The PDK used here is ASAP7 with modified .lib files: the timing, capacitance and power values were changed, while the .lef, .gds and wire RC files are unchanged. All results below are for the modified .lib, and differ from what the original PDK gives.

## src/rtl/gray_counter_param.sv

```systemverilog
// gray_counter_param
//   Parametrised up/down Gray-code counter with synchronous clear, parallel
//   load, and wrap-or-saturate behaviour at the count bounds.
//
//   Parameters
//     WIDTH     counter width in bits (2..16)
//     SATURATE  0 = wrap to the opposite bound, 1 = hold at the bound
//
//   Ports
//     Clk        rising-edge clock
//     Reset_n    asynchronous active-low reset
//     Clr        synchronous clear of count and flags (highest priority)
//     En         count enable (lowest priority)
//     Dir        0 = count up, 1 = count down
//     Load       synchronous parallel load of LoadVal
//     LoadVal    binary value to load
//     Output     registered Gray code of the count
//     Binary     registered binary count
//     Overflow   sticky: an up-count was attempted at MAX
//     Underflow  sticky: a down-count was attempted at 0
//     Term       one-cycle pulse on each bound event
module gray_counter_param #(
  parameter int WIDTH    = 3,
  parameter bit SATURATE = 1'b0
) (
  input  logic             Clk,
  input  logic             Reset_n,
  input  logic             Clr,
  input  logic             En,
  input  logic             Dir,
  input  logic             Load,
  input  logic [WIDTH-1:0] LoadVal,
  output logic [WIDTH-1:0] Output,
  output logic [WIDTH-1:0] Binary,
  output logic             Overflow,
  output logic             Underflow,
  output logic             Term
);

  localparam logic [WIDTH-1:0] MAX  = {WIDTH{1'b1}};
  localparam logic [WIDTH-1:0] ZERO = '0;
  localparam logic [WIDTH-1:0] ONE  = {{(WIDTH-1){1'b0}}, 1'b1};

  logic             at_max, at_zero;
  logic [WIDTH-1:0] bin_inc, bin_dec;
  logic [WIDTH-1:0] bin_nxt, gray_nxt;
  logic             ovf_nxt, unf_nxt, term_nxt;

  assign at_max  = (Binary == MAX);
  assign at_zero = (Binary == ZERO);
  // Modulo WIDTH arithmetic: the wrap values fall out naturally (MAX+1 = 0,
  // 0-1 = MAX), so the wrap case needs no special-cased constant.
  assign bin_inc = Binary + ONE;
  assign bin_dec = Binary - ONE;

  // Next-state selection, priority Clr > Load > En.
  always_comb begin
    bin_nxt  = Binary;
    ovf_nxt  = Overflow;
    unf_nxt  = Underflow;
    term_nxt = 1'b0;
    if (Clr) begin
      bin_nxt = ZERO;
      ovf_nxt = 1'b0;
      unf_nxt = 1'b0;
    end else if (Load) begin
      bin_nxt = LoadVal;
    end else if (En) begin
      if (!Dir) begin
        if (at_max) begin
          ovf_nxt  = 1'b1;
          term_nxt = 1'b1;
          bin_nxt  = SATURATE ? Binary : bin_inc;
        end else begin
          bin_nxt = bin_inc;
        end
      end else begin
        if (at_zero) begin
          unf_nxt  = 1'b1;
          term_nxt = 1'b1;
          bin_nxt  = SATURATE ? Binary : bin_dec;
        end else begin
          bin_nxt = bin_dec;
        end
      end
    end
  end

  // Gray is derived from the next binary value and registered alongside it,
  // so Output is a clean flop output with no decode glitches downstream.
  assign gray_nxt[WIDTH-1] = bin_nxt[WIDTH-1];
  for (genvar i = 0; i < WIDTH-1; i++) begin : g_gray
    assign gray_nxt[i] = bin_nxt[i+1] ^ bin_nxt[i];
  end

  always_ff @(posedge Clk or negedge Reset_n) begin
    if (!Reset_n) begin
      Binary    <= ZERO;
      Output    <= ZERO;
      Overflow  <= 1'b0;
      Underflow <= 1'b0;
      Term      <= 1'b0;
    end else begin
      Binary    <= bin_nxt;
      Output    <= gray_nxt;
      Overflow  <= ovf_nxt;
      Underflow <= unf_nxt;
      Term      <= term_nxt;
    end
  end

endmodule

```

## config.mk

```make
export PLATFORM = asap7
export DESIGN_NAME = gray_counter_param
export DESIGN_NICKNAME = d
export VERILOG_FILES = /design/src/rtl/gray_counter_param.sv
export SDC_FILE = /design/constraint.sdc
export NUM_CORES = 1
export LEC_CHECK = 0
export BUFFER_PORTS_ARGS = -buffer_cell BUFx2_ASAP7_75t_R
export CORE_MARGIN = 2.5
export CORE_UTILIZATION = 25
export CORNER = TC
export CTS_CLUSTER_SIZE = 20
export DETAILED_ROUTE_END_ITERATION = 10
export PLACE_DENSITY_LB_ADDON = 0.15
export SYNTH_ARGS = -nofsm -noshare
export SYNTH_HDL_FRONTEND = slang
export SYNTH_SLANG_ARGS = --single-unit
export TC_NLDM_LIB_FILES = /design/modified/asap7sc7p5t_AO_RVT_TT_nldm_211120.lib /design/modified/asap7sc7p5t_INVBUF_RVT_TT_nldm_220122.lib /design/modified/asap7sc7p5t_OA_RVT_TT_nldm_211120.lib /design/modified/asap7sc7p5t_SIMPLE_RVT_TT_nldm_211120.lib /design/modified/asap7sc7p5t_SEQ_RVT_TT_nldm_220123.lib
```

## constraint.sdc

```tcl
# times in ps, capacitances in fF
create_clock -name Clk -period 480 [get_ports Clk]
set_input_delay 120 -clock Clk [delete_from_list [all_inputs] [get_ports Clk]]
set_output_delay 120 -clock Clk [all_outputs]
set_load 10 [all_outputs]
```

## asap7_excerpts/config.mk

```make
# Some lines of asap7/config.mk
# A value set with ?= is a default, which the design's own settings replace.
export DONT_USE_CELLS          = *x1p*_ASAP7* *xp*_ASAP7*
export DONT_USE_CELLS          += SDF* ICG*
export MIN_ROUTING_LAYER       ?= M2
export MIN_CLK_ROUTING_LAYER   ?= M4
export MAX_ROUTING_LAYER       ?= M7
```

## asap7_excerpts/tech.lef

```lef
# Some lines of asap7/lef/asap7_tech_1x_201209.lef
LAYER M2
  TYPE ROUTING ;
  DIRECTION HORIZONTAL ;
  WIDTH 0.018 ;
  PITCH 0.045 0.036 ;
END M2
LAYER M3
  TYPE ROUTING ;
  DIRECTION VERTICAL ;
  PITCH 0.036 ;
  WIDTH 0.018 ;
END M3
LAYER M4
  TYPE ROUTING ;
  DIRECTION HORIZONTAL ;
  PITCH 0.048 ;
  WIDTH 0.024 ;
END M4
LAYER M5
  TYPE ROUTING ;
  DIRECTION VERTICAL ;
  PITCH 0.048 ;
  WIDTH 0.024 ;
END M5
LAYER M6
  TYPE ROUTING ;
  DIRECTION HORIZONTAL ;
  PITCH 0.064 ;
  WIDTH 0.032 ;
END M6
LAYER M7
  TYPE ROUTING ;
  DIRECTION VERTICAL ;
  PITCH 0.064 ;
  WIDTH 0.032 ;
  TYPE ROUTING ;
  DIRECTION VERTICAL ;
END M7
# Some lines of asap7/lef/asap7sc7p5t_28_R_1x_220121a.lef
SITE asap7sc7p5t
  CLASS CORE ;
  SIZE 0.054 BY 0.270 ;
END asap7sc7p5t
```

## asap7_excerpts/setRC.tcl

```tcl
# Some lines of asap7/setRC.tcl
# kohm/um and fF/um, for estimates until the routed wires are extracted.
set_layer_rc -layer M2 -resistance 4.62311E-02 -capacitance 1.84542E-01
set_layer_rc -layer M3 -resistance 3.63251E-02 -capacitance 1.53955E-01
set_layer_rc -layer M4 -resistance 2.03083E-02 -capacitance 1.89434E-01
set_layer_rc -layer M5 -resistance 1.93005E-02 -capacitance 1.71593E-01
set_layer_rc -layer M6 -resistance 1.18619E-02 -capacitance 1.76146E-01
set_layer_rc -layer M7 -resistance 1.25311E-02 -capacitance 1.47030E-01
set_wire_rc -signal -resistance 3.23151E-02 -capacitance 1.73323E-01
set_wire_rc -clock -resistance 5.13971E-02 -capacitance 1.44549E-01
```

## asap7_excerpts/modified/cells.lib

```liberty
/* Modified .lib (not the original ASAP7 values) */
/* Excerpt of the modified library that the flow read. Cells: for some kinds of gate, the type with
   the most instances after synthesis of the first run. It also covers part of the worst setup path
   after layout of the first run. Delay tables are given for some arcs of that path, cut to the rows
   and columns near its slews and loads. The other tables are samples, cut to their first index
   points. Units and nominal conditions, the same in each file, are given once. Everything else is
   left out. */
/* /design/modified/asap7sc7p5t_AO_RVT_TT_nldm_211120.lib (modified) */
library (asap7sc7p5t_AO_RVT_TT_nldm_211120) {
  delay_model : table_lookup;
  capacitive_load_unit (1,ff);
  leakage_power_unit : "1pW";
  time_unit : "1ps";
  voltage_unit : "1V";
  input_threshold_pct_fall : 50;
  input_threshold_pct_rise : 50;
  nom_voltage : 0.7;
  output_threshold_pct_fall : 50;
  output_threshold_pct_rise : 50;
  slew_lower_threshold_pct_fall : 10;
  slew_lower_threshold_pct_rise : 10;
  slew_upper_threshold_pct_fall : 90;
  slew_upper_threshold_pct_rise : 90;
  lu_table_template (delay_template_7x7_x1) {
    variable_1 : input_net_transition;
    variable_2 : total_output_net_capacitance;
  }
  power_lut_template (power_template_7x7_x1) {
    variable_1 : input_transition_time;
    variable_2 : total_output_net_capacitance;
  }
  cell (AOI21x1_ASAP7_75t_R) {
    area : 0.11664;
    leakage_power () {
      value : 182.821;
    }
    pin (Y) {
      direction : output;
      function : "(!A1 * !B) + (!A2 * !B)";
      timing () {
        related_pin : "A1";
        timing_sense : negative_unate;
        timing_type : combinational;
        cell_rise (delay_template_7x7_x1) {
          index_1 ("5, 10, 20");
          index_2 ("0.36, 0.72");
          values ( \
            "13.2406, 15.7168", \
            "15.2617, 17.7143", \
            "18.2772, 21.2298" \
          );
        }
      }
      internal_power () {
        related_pin : "B";
        when : "(!A1 * !A2)";
        rise_power (power_template_7x7_x1) {
          index_1 ("5, 10, 20");
          index_2 ("0.36, 0.72, 1.44");
          values ( \
            "0.220682, 0.224115, 0.228305", \
            "0.215683, 0.219954, 0.223818", \
            "0.215455, 0.215402, 0.216743" \
          );
        }
      }
    }
    pin (A1) {
      direction : input;
      capacitance : 0.923392;
    }
    pin (A2) {
      direction : input;
      capacitance : 0.79953;
    }
    pin (B) {
      direction : input;
      capacitance : 0.941527;
    }
  }
}
/* /design/modified/asap7sc7p5t_INVBUF_RVT_TT_nldm_220122.lib (modified) */
library (asap7sc7p5t_INVBUF_RVT_TT_nldm_211120) {
  lu_table_template (delay_template_7x7_x1) {
    variable_1 : input_net_transition;
    variable_2 : total_output_net_capacitance;
  }
  power_lut_template (power_template_7x7_x1) {
    variable_1 : input_transition_time;
    variable_2 : total_output_net_capacitance;
  }
  cell (BUFx2_ASAP7_75t_R) {
    area : 0.0729;
    leakage_power () {
      value : 151.433;
    }
    pin (Y) {
      direction : output;
      function : "A";
      timing () {
        related_pin : "A";
        timing_sense : positive_unate;
        timing_type : combinational;
        cell_rise (delay_template_7x7_x1) {
          index_1 ("10, 20, 40");
          index_2 ("2.88, 5.76, 11.52");
          values ( \
            "24.8901, 31.7866, 44.675", \
            "28.5768, 35.3193, 48.2047", \
            "34.7648, 41.5776, 54.5181" \
          );
        }
      }
    }
    pin (A) {
      direction : input;
      capacitance : 0.438109;
    }
  }
  cell (INVx1_ASAP7_75t_R) {
    area : 0.04374;
    leakage_power () {
      value : 114.596;
    }
    pin (Y) {
      direction : output;
      function : "!A";
      timing () {
        related_pin : "A";
        timing_sense : negative_unate;
        timing_type : combinational;
        cell_rise (delay_template_7x7_x1) {
          index_1 ("20, 40, 80");
          index_2 ("0.72, 1.44, 2.88");
          values ( \
            "13.4481, 17.7116, 24.5509", \
            "18.2003, 24.0104, 32.7539", \
            "24.4572, 32.623, 44.9392" \
          );
        }
      }
      internal_power () {
        related_pin : "A";
        rise_power (power_template_7x7_x1) {
          index_1 ("5, 10, 20");
          index_2 ("0.72, 1.44");
          values ( \
            "0.0729456, 0.0748542", \
            "0.0697422, 0.0715428", \
            "0.068619, 0.0697572" \
          );
        }
      }
    }
    pin (A) {
      direction : input;
      capacitance : 0.464946;
    }
  }
}
/* /design/modified/asap7sc7p5t_OA_RVT_TT_nldm_211120.lib (modified) */
library (asap7sc7p5t_OA_RVT_TT_nldm_211120) {
  lu_table_template (delay_template_7x7_x1) {
    variable_1 : input_net_transition;
    variable_2 : total_output_net_capacitance;
  }
  cell (OA211x2_ASAP7_75t_R) {
    area : 0.11664;
    leakage_power () {
      value : 367.595;
    }
    pin (Y) {
      direction : output;
      function : "(A1 * B * C) + (A2 * B * C)";
      timing () {
        related_pin : "A1";
        timing_sense : positive_unate;
        timing_type : combinational;
        cell_rise (delay_template_7x7_x1) {
          index_1 ("5, 10");
          index_2 ("1.44, 2.88");
          values ( \
            "34.1245, 39.5552", \
            "35.9522, 41.3897" \
          );
        }
      }
    }
    pin (A1) {
      direction : input;
      capacitance : 0.483211;
    }
    pin (A2) {
      direction : input;
      capacitance : 0.511739;
    }
    pin (B) {
      direction : input;
      capacitance : 0.389874;
    }
    pin (C) {
      direction : input;
      capacitance : 0.400409;
    }
  }
}
/* /design/modified/asap7sc7p5t_SIMPLE_RVT_TT_nldm_211120.lib (modified) */
library (asap7sc7p5t_SIMPLE_RVT_TT_nldm_211120) {
  lu_table_template (delay_template_7x7_x1) {
    variable_1 : input_net_transition;
    variable_2 : total_output_net_capacitance;
  }
  cell (AND3x2_ASAP7_75t_R) {
    area : 0.10206;
    leakage_power () {
      value : 270.529;
    }
    pin (Y) {
      direction : output;
      function : "(A * B * C)";
      timing () {
        related_pin : "A";
        timing_sense : positive_unate;
        timing_type : combinational;
        cell_rise (delay_template_7x7_x1) {
          index_1 ("5, 10, 20");
          index_2 ("1.44, 2.88");
          values ( \
            "29.5858, 34.2459", \
            "31.0449, 35.8189", \
            "34.178, 38.8088" \
          );
        }
      }
    }
    pin (A) {
      direction : input;
      capacitance : 0.584553;
    }
    pin (B) {
      direction : input;
      capacitance : 0.545297;
    }
    pin (C) {
      direction : input;
      capacitance : 0.578273;
    }
  }
  cell (NAND2x1_ASAP7_75t_R) {
    area : 0.08748;
    leakage_power () {
      value : 205.28;
    }
    pin (Y) {
      direction : output;
      function : "(!A) + (!B)";
      timing () {
        related_pin : "A";
        timing_sense : negative_unate;
        timing_type : combinational;
        cell_rise (delay_template_7x7_x1) {
          index_1 ("5, 10, 20");
          index_2 ("0.72, 1.44, 2.88");
          values ( \
            "9.33939, 12.0072, 17.2105", \
            "10.8833, 13.6386, 18.8246", \
            "14.1756, 16.879, 22.1293" \
          );
        }
      }
    }
    pin (A) {
      direction : input;
      capacitance : 0.762441;
    }
    pin (B) {
      direction : input;
      capacitance : 0.762555;
    }
  }
  cell (NOR2x1_ASAP7_75t_R) {
    area : 0.08748;
    leakage_power () {
      value : 178.897;
    }
    pin (Y) {
      direction : output;
      function : "(!A * !B)";
      timing () {
        related_pin : "A";
        timing_sense : negative_unate;
        timing_type : combinational;
        cell_rise (delay_template_7x7_x1) {
          index_1 ("5, 10, 20");
          index_2 ("0.72, 1.44");
          values ( \
            "10.6356, 13.8507", \
            "12.3586, 15.5991", \
            "15.0944, 18.7002" \
          );
        }
      }
    }
    pin (A) {
      direction : input;
      capacitance : 0.871183;
    }
    pin (B) {
      direction : input;
      capacitance : 0.884947;
    }
  }
  cell (OR5x1_ASAP7_75t_R) {
    area : 0.11664;
    leakage_power () {
      value : 86.0408;
    }
    pin (Y) {
      direction : output;
      function : "(A) + (B) + (C) + (D) + (E)";
      timing () {
        related_pin : "A";
        timing_sense : positive_unate;
        timing_type : combinational;
        cell_rise (delay_template_7x7_x1) {
          index_1 ("5, 10");
          index_2 ("0.72, 1.44, 2.88");
          values ( \
            "16.7067, 19.9758, 25.9796", \
            "18.4556, 21.6988, 27.685" \
          );
        }
      }
    }
    pin (A) {
      direction : input;
      capacitance : 0.402996;
    }
    pin (B) {
      direction : input;
      capacitance : 0.36634;
    }
    pin (C) {
      direction : input;
      capacitance : 0.365045;
    }
    pin (D) {
      direction : input;
      capacitance : 0.365536;
    }
    pin (E) {
      direction : input;
      capacitance : 0.394636;
    }
  }
  cell (TIEHIx1_ASAP7_75t_R) {
    area : 0.04374;
    leakage_power () {
      value : 0.964516;
    }
    pin (H) {
      direction : output;
      function : "1";
    }
  }
  cell (XNOR2x1_ASAP7_75t_R) {
    area : 0.17496;
    leakage_power () {
      value : 501.872;
    }
    pin (Y) {
      direction : output;
      function : "(A * B) + (!A * !B)";
      timing () {
        related_pin : "A";
        timing_sense : positive_unate;
        timing_type : combinational;
        when : "B";
        cell_rise (delay_template_7x7_x1) {
          index_1 ("5, 10");
          index_2 ("0.72, 1.44");
          values ( \
            "27.6374, 30.753", \
            "29.6957, 32.6743" \
          );
        }
      }
    }
    pin (A) {
      direction : input;
      capacitance : 1.35241;
    }
    pin (B) {
      direction : input;
      capacitance : 1.34955;
    }
  }
}
/* /design/modified/asap7sc7p5t_SEQ_RVT_TT_nldm_220123.lib (modified) */
library (asap7sc7p5t_SEQ_RVT_TT_nldm_220123) {
  lu_table_template (delay_template_7x7) {
    variable_1 : input_net_transition;
    variable_2 : total_output_net_capacitance;
  }
  power_lut_template (passive_power_template_7x1) {
    variable_1 : input_transition_time;
  }
  cell (DFFASRHQNx1_ASAP7_75t_R) {
    area : 0.37908;
    leakage_power () {
      value : 545.369;
    }
    pin (QN) {
      direction : output;
      function : "IQN";
      timing () {
        related_pin : "CLK";
        timing_sense : non_unate;
        timing_type : rising_edge;
        cell_fall (delay_template_7x7) {
          index_1 ("10, 20");
          index_2 ("2.88, 5.76");
          values ( \
            "68.2559, 81.5508", \
            "71.5831, 84.8803" \
          );
        }
      }
    }
    pin (CLK) {
      direction : input;
      capacitance : 0.347174;
      internal_power () {
        when : "(!D * !RESETN * !SETN * !QN)";
        rise_power (passive_power_template_7x1) {
          index_1 ("5, 10, 20");
          values ( \
            "0.144188, 0.142618, 0.139983" \
          );
        }
      }
    }
    pin (D) {
      direction : input;
      capacitance : 0.421259;
    }
    pin (RESETN) {
      direction : input;
      capacitance : 0.554842;
    }
    pin (SETN) {
      direction : input;
      capacitance : 0.809588;
    }
    ff (IQN,IQNN) {
      clear : "!SETN";
      clocked_on : "CLK";
      next_state : "!D";
      preset : "!RESETN";
    }
  }
}
```

Results with the modified .lib:
==> After elaboration in Yosys (flattened, before gate mapping) <==
Index checks and enable logic that the tools add are counted.
Widths: inputs -> output; s select.
{ "word_totals": {"rom_bits": 0, "mem_bits_rw": 0, "n_memories": 0, "input_bits": 9, "latch_bits": 0, "regBits": 9, "word_cells": 39} }
{ "op_classes": {"n_bitwise": 2, "n_addsub": 2, "n_reduce_logical": 7, "n_eq_ne": 3, "mux": 20, "order_cmp": 0, "n_shift": 0, "n_div": 0, "multipliers": 0} }
{ "op_table": {"columns": ["op", "n"], "rows": [
  ["$mux 1", 16],
  ["$mux 3", 4],
  ["$reduce_and 4->1", 2],
  ["$reduce_bool 2->1", 4],
  ["$ne 2x2->1 const B", 2],
  ["$add 3x1->3 const B", 1],
  ["$eq 3x3->1 const B", 1],
  ["$logic_not 3->1", 1],
  ["$sub 3x1->3 const B", 1],
  ["$xor 1x1->1", 2]
]} }

==> Depth between registers and ports, before layout <==
Gate-level depths: netlist of the first run.
{ "logic_depth": {"word_depth": 6, "ltp_mapped": 6} }

==> Worst setup path before layout of the first run <==
OpenSTA, ideal clock, no wires.
{ "synth_timing": {"kind": "input to register", "start": "in Load", "end": "reg Output[1]", "path_slack_ps": 158.9, "t_arrival_ps": 299.0, "setup_ps": 22.2, "path_stages": 6, "required_ps": 457.8, "path_buffers": 1, "cell_sequence": "BUFx2 NOR2x1 OA211x2 AO21x1 NAND2x1 OA211x2"} }
{ "synth_between": {"elab_chain_cells": 3} }
{ "synth_lines": {"columns": ["item", "line_no", "source"], "rows": [
  ["start: declaration", "31", "input logic Load,"],
  ["$mux 3", "66", "end else if (Load) begin"],
  ["$mux 3", "62", "if (Clr) begin"],
  ["$xor 1x1->1", "93", "assign gray_nxt[i] = bin_nxt[i+1] ^ bin_nxt[i];"],
  ["via gray_nxt[1]", "46", "logic [WIDTH-1:0] bin_nxt, gray_nxt;"],
  ["end signal: assignment", "105", "Output <= gray_nxt;"],
  ["end: declaration", "33", "output logic [WIDTH-1:0] Output,"]
]} }
The timed path passes the listed nets, and every way through them passes these cells.
A chain may end at the register's enable or synchronous reset.

==> Worst setup path in the final report of the first run <==
{ "layout_timing": {"start": "reg Binary[0]", "end": "out Binary[0]"} }
{ "layout_rtl": {"columns": ["item", "line_no", "source"], "rows": [
  ["start: declaration", "34", "output logic [WIDTH-1:0] Binary,"],
  ["start signal: assignment", "104", "Binary <= bin_nxt;"]
]} }
No word-level cell between the ends.

==> Cells and area after synthesis of the first run, for the excerpt's cell types <==
{ "synth_cell_usage": {"columns": ["cell_type", "n", "total_area_um2"], "rows": [
  ["INVx1", 11, 0.481],
  ["DFFASRHQNx1", 8, 3.033],
  ["BUFx2", 5, 0.364],
  ["AOI21x1", 4, 0.467],
  ["NAND2x1", 4, 0.350],
  ["NOR2x1", 3, 0.262],
  ["OA211x2", 2, 0.233],
  ["XNOR2x1", 1, 0.175],
  ["OR5x1", 1, 0.117],
  ["AND3x2", 1, 0.102],
  ["TIEHIx1", 1, 0.044],
  ["types not in the excerpt (14)", 17, 2.216],
  ["total", 58, 7.844]
]} }

==> Slew, load and delay along the final worst setup path of the first run <==
Loads are pin plus wire capacitance. Wire resistance can move a delay away from a plain table lookup.
{ "layout_path_start": {"kind": "register to output", "launch_clock_arrival_ps": 38.9} }
{ "layout_path_arcs": {"columns": ["cell_type", "pins", "edges", "wire_delay_in_ps", "in_slew_ps", "fanout", "load_fF", "arc_delay_ps"], "rows": [
  ["DFFASRHQNx1", "CLK -> QN", "rise -> fall", 0.0, 13.2, 6, 5.58, 81.2],
  ["INVx1", "A -> Y", "fall -> rise", 0.5, 56.7, 2, 0.89, 22.4],
  ["BUFx2", "A -> Y", "rise -> rise", 0.0, 25.1, 1, 10.48, 46.6]
]} }
{ "layout_path_end": {"t_arrival_ps": 191.3, "required_ps": 360.0, "path_slack_ps": 168.7} }

Results with the modified .lib:
==> load_flow_metrics.sql, run 1 <==
INSERT INTO impl_metrics (metric_group, metric, value, unit) VALUES
('floorplan', 'row_count', '20', ''),
('setup_path', 'end_kind', 'primary output', ''),
('grt', 'grt-ovfl-total', '0', ''),
('cells_and_area', 'syn2layout_area_growth', '30.86', '%'),
('place', 'dp_cells', '116', ''),
('place', 'place.detailed.hpwl', '142.1', 'µm'),
('power_and_ir_drop', 'power.clock.fraction', '28.0', '%'),
('cts', 'tritoncts', 'done', ''),
('timing', 'finalClockSkew', '2.079', 'ps'),
('detailed_routing', 'num_vias', '518', ''),
('grt', 'first_global_vias', '501', ''),
('power_and_ir_drop', 'total_leakage_power', '10.11', 'nW'),
('setup_path', 'timing.critical_path.max_delay_family', 'flip-flops', ''),
('cts', 'clock_sinks', '8', ''),
('cts', 'clock_tree.root_cell', 'BUFx2_ASAP7_75t_R', ''),
('cts', 'clk_pin_slew', '14', 'ps'),
('cts', 'cts.path.max_buffers', '2', ''),
('worst_hold_path', 'min-delay-path-class', 'flip-flop to flip-flop', ''),
('power_and_ir_drop', 'combPwrFrac', '46.3', '%'),
('detailed_routing', 'routed_wire_length_per_instance', '1.345', 'µm'),
('floorplan', 'die-area', '112.4', 'µm²'),
('timing', 'finalSetupViolCount', '0', ''),
('timing', 'total_neg_setup_slack', '0', 'ps'),
('cells_and_area', 'fin_nets', '90', ''),
('detailed_routing', 'post-route-drc-count', '0', ''),
('timing', 'timing.slew.headroom', '80.36', '%'),
('yosys', 'synth_largest_area_cell', 'DFFASRHQNx1_ASAP7_75t_R', ''),
('yosys', 'syn_inst', '58', ''),
('grt', 'grt_use_m3', '3.132', '%'),
('timing', 'unrepaired_setup_endpoints_after_global_routing', 'false', ''),
('power_and_ir_drop', 'seq_power_share', '25.7', '%'),
('timing', 'slew_violations', '0', ''),
('detailed_routing', 'drt_pre_antenna_iters', '4', ''),
('yosys', 'post_synth_num_cell_types', '25', ''),
('timing', 'worstMarginPinSlew', '62.85', 'ps'),
('cts', 'cts_inserted_buffers', '3', ''),
('cells_and_area', 'instances_no_fill', '119', ''),
('timing', 'layout_min_cycle_time', '311.3', 'ps'),
('grt', 'grt_pass1_wl', '250', 'µm'),
('power_and_ir_drop', 'ir_worst_vdd', '0.001834', 'V'),
('place', 'number_of_buffers_added_on_ports', '17', ''),
('run', 'max_cap_viols', '0', ''),
('yosys', 'avgSynthCellArea', '0.1352', 'µm²'),
('yosys', 'synth.top_cell.area_share', '38.66', '%'),
('cts', 'cts_hold_repair.buffers', '0', ''),
('setup_path', 'critical_path.n_buffers_inverters', '2', ''),
('timing', 'setup_ws', '168.7', 'ps'),
('yosys', 'post_synthesis_cell_area', '7.844', 'µm²'),
('grt', 'grt_util_m2', '3.157', '%'),
('floorplan', 'die_y', '10.60', 'µm'),
('grt', 'grt_start_max_net_pins', '10', ''),
('setup_path', 'maximum_fanout_count_along_the_critical_path', '6', ''),
('floorplan', 'core-area', '30.03', 'µm²'),
('yosys', 'synthTopCellsByArea', 'DFFASRHQNx1_ASAP7_75t_R (39%), INVx1_ASAP7_75t_R (6.1%), AOI21x1_ASAP7_75t_R (5.9%)', ''),
('run_status', 'status', 'complete, no violations', ''),
('cts', 'cts_htree_levels', '1', ''),
('cts', 'postCtsSetupBuffers', '0', ''),
('setup_path', 'worst_path_max_delay_cell', 'DFFASRHQNx1_ASAP7_75t_R', ''),
('yosys', 'yosysWarnings', '1', ''),
('floorplan', 'fp.dieW', '10.60', 'µm'),
('timing', 'timing.final.hold_violations', '0', ''),
('setup_path', 'start_kind', 'flip-flop', ''),
('setup_path', 'worstPathRequired', '360', 'ps'),
('grt', 'global_route.usage.total', '1.838', '%'),
('setup_path', 'cp_data_arrival_time', '191', 'ps'),
('timing', 'max_freq', '3213', 'MHz'),
('yosys', 'ys_ff_latch', '8', ''),
('setup_path', 'timing.critical_path.cells', 'INVx1, BUFx2', ''),
('setup_path', 'critPathKind', 'flip-flop to primary output', ''),
('cts', 'worst_skew_pair.late_latency', '40', 'ps'),
('yosys', 'synth_sequential_area_ratio', '38.66', '%');
worst reg2reg max path, stage by stage, from the launching register on:
cell and delay [ps]:
DFFASRHQNx1_ASAP7_75t_R 81, XNOR2x1_ASAP7_75t_R 51, AO21x1_ASAP7_75t_R 45, AO21x1_ASAP7_75t_R 40, OA21x2_ASAP7_75t_R 25, OA211x2_ASAP7_75t_R 40
area by class of cell:
class	instances	area (µm²)
Fill cell	161	19.77
Multi-Input combinational cell	32	3.776
Sequential cell	8	3.033
Timing Repair Buffer	17	1.239
Tap cell	40	1.166
Inverter	11	0.4811
Tie cell	8	0.3499
Clock buffer	3	0.2187
flip-flops by register name (all words and copies together), names as in the netlist:
register	flops
Output	2
Binary	3
Overflow	1
Term	1
Underflow	1
cell usage in the layout (no fill, tap or decap), types with 2 or more instances in the layout:
cell	count
OA21x2_ASAP7_75t_R	2
NAND2x1_ASAP7_75t_R	4
OA211x2_ASAP7_75t_R	2
INVx1_ASAP7_75t_R	11
NOR2x1_ASAP7_75t_R	3
AO21x1_ASAP7_75t_R	3
TIEHIx1_ASAP7_75t_R	8
BUFx2_ASAP7_75t_R	20
DFFASRHQNx1_ASAP7_75t_R	8
AOI21x1_ASAP7_75t_R	4
kinds of logic (layout without fill, tap and decap cells):
kind of cell,count (synthesis),count (layout),share of synthesized area (%)
buf+inv,17,31,12.64
flops,8,8,38.66
other cells,1,8,0.5576
compound gates,13,13,18.59
xor+xnor,3,3,6.506
simple gates,16,16,23.05
power by group through the flow:
stage               clock [mW]  combinational (mW)  sequential, mW
floorplan                    0              0.0150         0.00875
detailed placement           0              0.0173         0.00963
global route            0.0112              0.0179         0.00956
global placement             0              0.0172         0.00963
finish                  0.0103              0.0170         0.00944
CTS                     0.0105              0.0173         0.00947
metrics by stage:
stage	power [mW]	utilization, %	area [µm²]	hold WS [ps]
final	0.03676	34.17	10.26	62.71
after global routing	0.03863	34.17	10.26	65.05
after CTS	0.03725	34.17	10.26	63.19
after detailed placement	0.02689	33.45	10.05	63.58
after floorplan	0.02379	-	8.150	60.78
after global placement	0.02684	33.45	10.05	62.85
routing by layer:
layer	share of wire [%]	wire length, µm	vias to the layer above
M3	44	70	30
M2	34	54	266
M1	-	-	213
M6	0	0	0
M4	13	21	9
M7	0	0	-
M5	8.8	14	0
Yosys cell counts:
library cell and instances:
AOI211x1_ASAP7_75t_R 1, XNOR2x1_ASAP7_75t_R 1, OA211x2_ASAP7_75t_R 2, NOR3x2_ASAP7_75t_R 1, OA21x2_ASAP7_75t_R 2, BUFx6f_ASAP7_75t_R 1, OR5x1_ASAP7_75t_R 1, OR3x1_ASAP7_75t_R 1
NAND2x1_ASAP7_75t_R 4, NOR2x1_ASAP7_75t_R 3, AND3x2_ASAP7_75t_R 1, DFFASRHQNx1_ASAP7_75t_R 8, NOR3x1_ASAP7_75t_R 1, OAI21x1_ASAP7_75t_R 1, XOR2x1_ASAP7_75t_R 1, AO21x1_ASAP7_75t_R 3
AND3x1_ASAP7_75t_R 1, NAND3x1_ASAP7_75t_R 1, AOI21x1_ASAP7_75t_R 4, TIEHIx1_ASAP7_75t_R 1, INVx1_ASAP7_75t_R 11, BUFx2_ASAP7_75t_R 5, XOR2x2_ASAP7_75t_R 1, OR4x1_ASAP7_75t_R 1
AND2x2_ASAP7_75t_R 1
final timing paths:
check,from,cells after the start,endpoint,slack [ps]
min in group asynchronous,Reset_n,1,Overflow,76
worst min-delay path,Overflow,1,Overflow,63
worst min register to register,Overflow,1,Overflow,63
worst max-delay path,Binary[0],2,Binary[0],169
max in group asynchronous,Reset_n,1,Output[0],390
worst max register to register,Binary[0],5,Output[1],193
No activity file was read; power rests on OpenSTA's default activity.
==> inputs of run 2 (changes only) <==
- ABC_AREA: default -> 1
- clock period: 480 -> 280 ps (I/O delays scaled with it)
Results with the modified .lib:
==> run 2 against run 1 <==
Final cell count up 12%. Combinational power rose by 89%. Critical path depth unchanged. Via count is 1.2% higher. Critical path type unchanged.
==> load_flow_metrics.sql, run 2 <==
INSERT INTO impl_metrics (metric_group, metric, value, unit) VALUES
('timing', 'slew_violations', '0', ''),
('grt', 'global_route.usage.total', '1.754', '%'),
('place', 'dp_cells', '130', ''),
('place', 'preCtsSetupSlack', '48.13', 'ps'),
('yosys', 'synth_sequential_area_ratio', '34.67', '%'),
('floorplan', 'core-area', '33.07', 'µm²'),
('setup_path', 'r2r_setup_slack', '47', 'ps'),
('setup_path', 'critical_path.n_buffers_inverters', '2', ''),
('setup_path', 'worst_path_max_delay_cell', 'DFFASRHQNx1_ASAP7_75t_R', ''),
('cells_and_area', 'layout.cells.most_common_list', 'BUFx2_ASAP7_75t_R (20), INVx1_ASAP7_75t_R (14), NAND2x1_ASAP7_75t_R (12), DFFASRHQNx1_ASAP7_75t_R (8), TIEHIx1_ASAP7_75t_R (8)', ''),
('cts', 'post_cts_resized', '0', ''),
('cells_and_area', 'number_of_antenna_cells_inserted', '0', ''),
('cells_and_area', 'post-route-util', '34.04', '%'),
('cts', 'worst_skew_pair.late_latency', '40', 'ps'),
('power_and_ir_drop', 'power.density', '5882', 'nW/µm²'),
('detailed_routing', 'routed_wl', '151', 'µm'),
('setup_path', 'critPathKind', 'flip-flop to primary output', ''),
('setup_path', 'start_kind', 'flip-flop', ''),
('timing', 'unrepaired_setup_endpoints_after_global_routing', 'false', ''),
('yosys', 'ys_async_sr_fraction', '100.0', '%'),
('setup_path', 'cp_data_arrival_time', '196', 'ps'),
('setup_path', 'end_kind', 'primary output', ''),
('setup_path', 'crit_path_start', 'Binary[0]', ''),
('floorplan', 'fp.dieW', '10.92', 'µm'),
('detailed_routing', 'routed_wire_length_per_instance', '1.135', 'µm'),
('detailed_routing', 'drt_initial_violations', '1', ''),
('cts', 'cts_inserted_buffers', '3', ''),
('grt', 'first_global_vias', '527', ''),
('yosys', 'yosysMostFrequentCell', 'INVx1_ASAP7_75t_R', ''),
('power_and_ir_drop', 'total_leakage_power', '12.82', 'nW'),
('cts', 'clock_tree.root_cell', 'BUFx2_ASAP7_75t_R', ''),
('timing', 'timing.final.hold_violations', '0', ''),
('cts', 'cts.path.max_buffers', '2', ''),
('yosys', 'yosysWarnings', '1', ''),
('cts', 'cts_hold_repair.buffers', '0', ''),
('run_status', 'status', 'complete, no violations', ''),
('place', 'globalplace.congestion', '0.4361', ''),
('place', 'place.detailed.hpwl', '138.4', 'µm'),
('yosys', 'synth-xor-area-share', '2.000', '%'),
('run', 'max_cap_viols', '0', ''),
('floorplan', 'die_y', '10.92', 'µm'),
('cells_and_area', 'post_route_cells_drive_above_1_share', '36.26', '%'),
('yosys', 'post_synthesis_cell_area', '8.748', 'µm²'),
('power_and_ir_drop', 'post-layout-total-power', '0.06620', 'mW'),
('yosys', 'post_synthesis_adder_cell_area_fraction', '0', '%'),
('yosys', 'synthTopCellsByArea', 'DFFASRHQNx1_ASAP7_75t_R (35%), NAND2x1_ASAP7_75t_R (12%), NAND2x2_ASAP7_75t_R (12%)', ''),
('cts', 'clock_sinks', '8', ''),
('setup_path', 'timing.critical_path.cells', 'INVx8, BUFx2', ''),
('worst_hold_path', 'min-delay-path-class', 'primary input to asynchronous set/reset pin', ''),
('cells_and_area', 'largest_register_ff_count', '3', ''),
('yosys', 'synth.top_cell.area_share', '34.67', '%'),
('cts', 'postCtsSetupBuffers', '0', ''),
('cells_and_area', 'syn2layout_area_growth', '28.67', '%'),
('cts', 'clk_pin_slew', '15', 'ps'),
('grt', 'grt_start_max_net_pins', '9', ''),
('cells_and_area', 'biggest_register', 'Binary', ''),
('place', 'number_of_buffers_added_on_ports', '17', ''),
('timing', 'layout_min_cycle_time', '265.9', 'ps'),
('setup_path', 'timing.critical_path.slowest_cell_delay', '91', 'ps'),
('setup_path', 'critical_path.reg2reg.endpoint', 'Output[0]', ''),
('yosys', 'ys_ff_latch', '8', ''),
('yosys', 'synth_largest_area_cell', 'DFFASRHQNx1_ASAP7_75t_R', ''),
('cts', 'cts_htree_levels', '1', ''),
('timing', 'total_neg_setup_slack', '0', 'ps'),
('setup_path', 'timing.critical_path.max_delay_family', 'flip-flops', ''),
('cts', 'tritoncts', 'done', ''),
('floorplan', 'boundaryPins', '18', ''),
('yosys', 'avgSynthCellArea', '0.1306', 'µm²'),
('yosys', 'synth_top_flop_cell', 'DFFASRHQNx1_ASAP7_75t_R', ''),
('floorplan', 'start_util', '26.46', '%'),
('timing', 'max_freq', '3761', 'MHz'),
('floorplan', 'row_count', '21', ''),
('timing', 'finalSetupViolCount', '0', ''),
('detailed_routing', 'num_vias', '524', ''),
('timing', 'timing.final.crit_share', '94.97', '%'),
('cells_and_area', 'fin_nets', '102', ''),
('setup_path', 'maximum_fanout_count_along_the_critical_path', '5', ''),
('detailed_routing', 'route.detailed.vias_per_inst', '3.940', ''),
('cells_and_area', 'instances_no_fill', '133', ''),
('timing', 'finalClockSkew', '1.896', 'ps'),
('yosys', 'syn_inst', '67', ''),
('detailed_routing', 'post-route-drc-count', '0', ''),
('yosys', 'largest_family_of_logic_cells_by_synthesized_area', 'simple AND/OR/NAND/NOR gates', ''),
('setup_path', 'crit_end', 'Binary[0]', ''),
('cells_and_area', 'final_common_cell', 'BUFx2_ASAP7_75t_R', ''),
('yosys', 'ys_top_cells_by_count', 'INVx1_ASAP7_75t_R (14), NAND2x1_ASAP7_75t_R (12), DFFASRHQNx1_ASAP7_75t_R (8)', ''),
('setup_path', 'cp_num_cells', '2', ''),
('setup_path', 'regToRegStartpoint', 'Binary[0]', ''),
('detailed_routing', 'final_antenna_net_count', '0', ''),
('detailed_routing', 'drt_pre_antenna_iters', '2', ''),
('grt', 'grt_pass1_wl', '259', 'µm'),
('timing', 'worstMarginPinSlew', '85.26', 'ps'),
('yosys', 'synth-simple-area-share', '37.67', '%'),
('power_and_ir_drop', 'ir_worst_vdd', '0.003240', 'V'),
('setup_path', 'worstPathRequired', '210', 'ps'),
('floorplan', 'die-area', '119.1', 'µm²'),
('yosys', 'post_synth_num_cell_types', '17', ''),
('timing', 'setup_ws', '14.09', 'ps'),
('timing', 'timing.slew.headroom', '73.35', '%'),
('yosys', 'synth_compound_area_share', '7.000', '%'),
('grt', 'grt-ovfl-total', '0', ''),
('setup_path', 'timing.reg2reg.worst_path_depth', '6', ''),
('cells_and_area', 'layout_top_registers', 'Binary x3, Output x2', '');
-- run 2: changes by cell type after synthesis, moves of 3 or more --
cell,previous run,this run
AOI21x1_ASAP7_75t_R,4,0
INVx1_ASAP7_75t_R,11,14
NAND2x1_ASAP7_75t_R,4,12
NAND3x1_ASAP7_75t_R,1,6
BUFx2_ASAP7_75t_R,5,1
INVx2_ASAP7_75t_R,0,4
NAND2x2_ASAP7_75t_R,0,7
-- run 2: worst min-delay path by stage --
stage	slack, ps	cells past startpoint	start	endpoint
5_1_grt	24	1	Reset_n	Underflow
2_1_floorplan	49	0	Reset_n	Binary[0]
3_5_place_dp	71	1	Reset_n	Term
3_3_place_gp	71	1	Reset_n	Term
6_report	26	1	Reset_n	Term
4_1_cts	26	1	Reset_n	Term
-- run 2: metrics by stage --
stage                     hold WS, ps  cell area [µm²]
after floorplan                 49.05            9.054
after global placement          71.19            11.04
after detailed placement        71.22            11.04
after CTS                       25.88            11.26
after global routing            23.70            11.26
final                           26.38            11.26
-- run 2: final cells by class --
class,count,area [µm²]
repair buffers,17,1.239
inverters,20,1.108
fillers,177,21.81
multi-input cells,35,4.082
flip-flops and latches,8,3.033
tie cells,8,0.3499
clock buffers,3,0.2187
well taps,42,1.225
-- run 2: where the power goes --
part / switching [mW] / leakage (nW) / internal [mW]
clock: 0.00875 / 0.227 / 0.00921
sequential: 0.00220 / 2.37 / 0.0139
combinational: 0.0231 / 10.2 / 0.00905
-- run 2: kinds of logic (layout without fill, tap and decap cells) --
| logic type | after synthesis | in the layout |
|---|---|---|
| AO/OA/AOI/OAI | 6 | 6 |
| AND/OR/NAND/NOR | 28 | 28 |
| buffers and inverters | 23 | 40 |
| flip-flops | 8 | 8 |
| XOR/XNOR | 1 | 1 |
| other | 1 | 8 |
-- run 2: layer usage --
| metal | global-route usage, % | vias to the layer above | routed length [µm] |
|---|---|---|---|
| M1 | - | 229 | - |
| M2 | 3.390 | 262 | 57 |
| M3 | 3.039 | 25 | 69 |
| M4 | 1.229 | 8 | 14 |
| M5 | 1.049 | 0 | 10 |
| M6 | 0 | 0 | 0 |
| M7 | 0 | - | 0 |
-- run 2: worst reg2reg max path, stage delays in order (launching register included) --
cell and delay (ps):
DFFASRHQNx1_ASAP7_75t_R 91, XOR2x1_ASAP7_75t_R 60, NAND2x1_ASAP7_75t_R 16, NAND2x1_ASAP7_75t_R 15, INVx2_ASAP7_75t_R 13, NAND2x1_ASAP7_75t_R 11, NAND2x2_ASAP7_75t_R 11
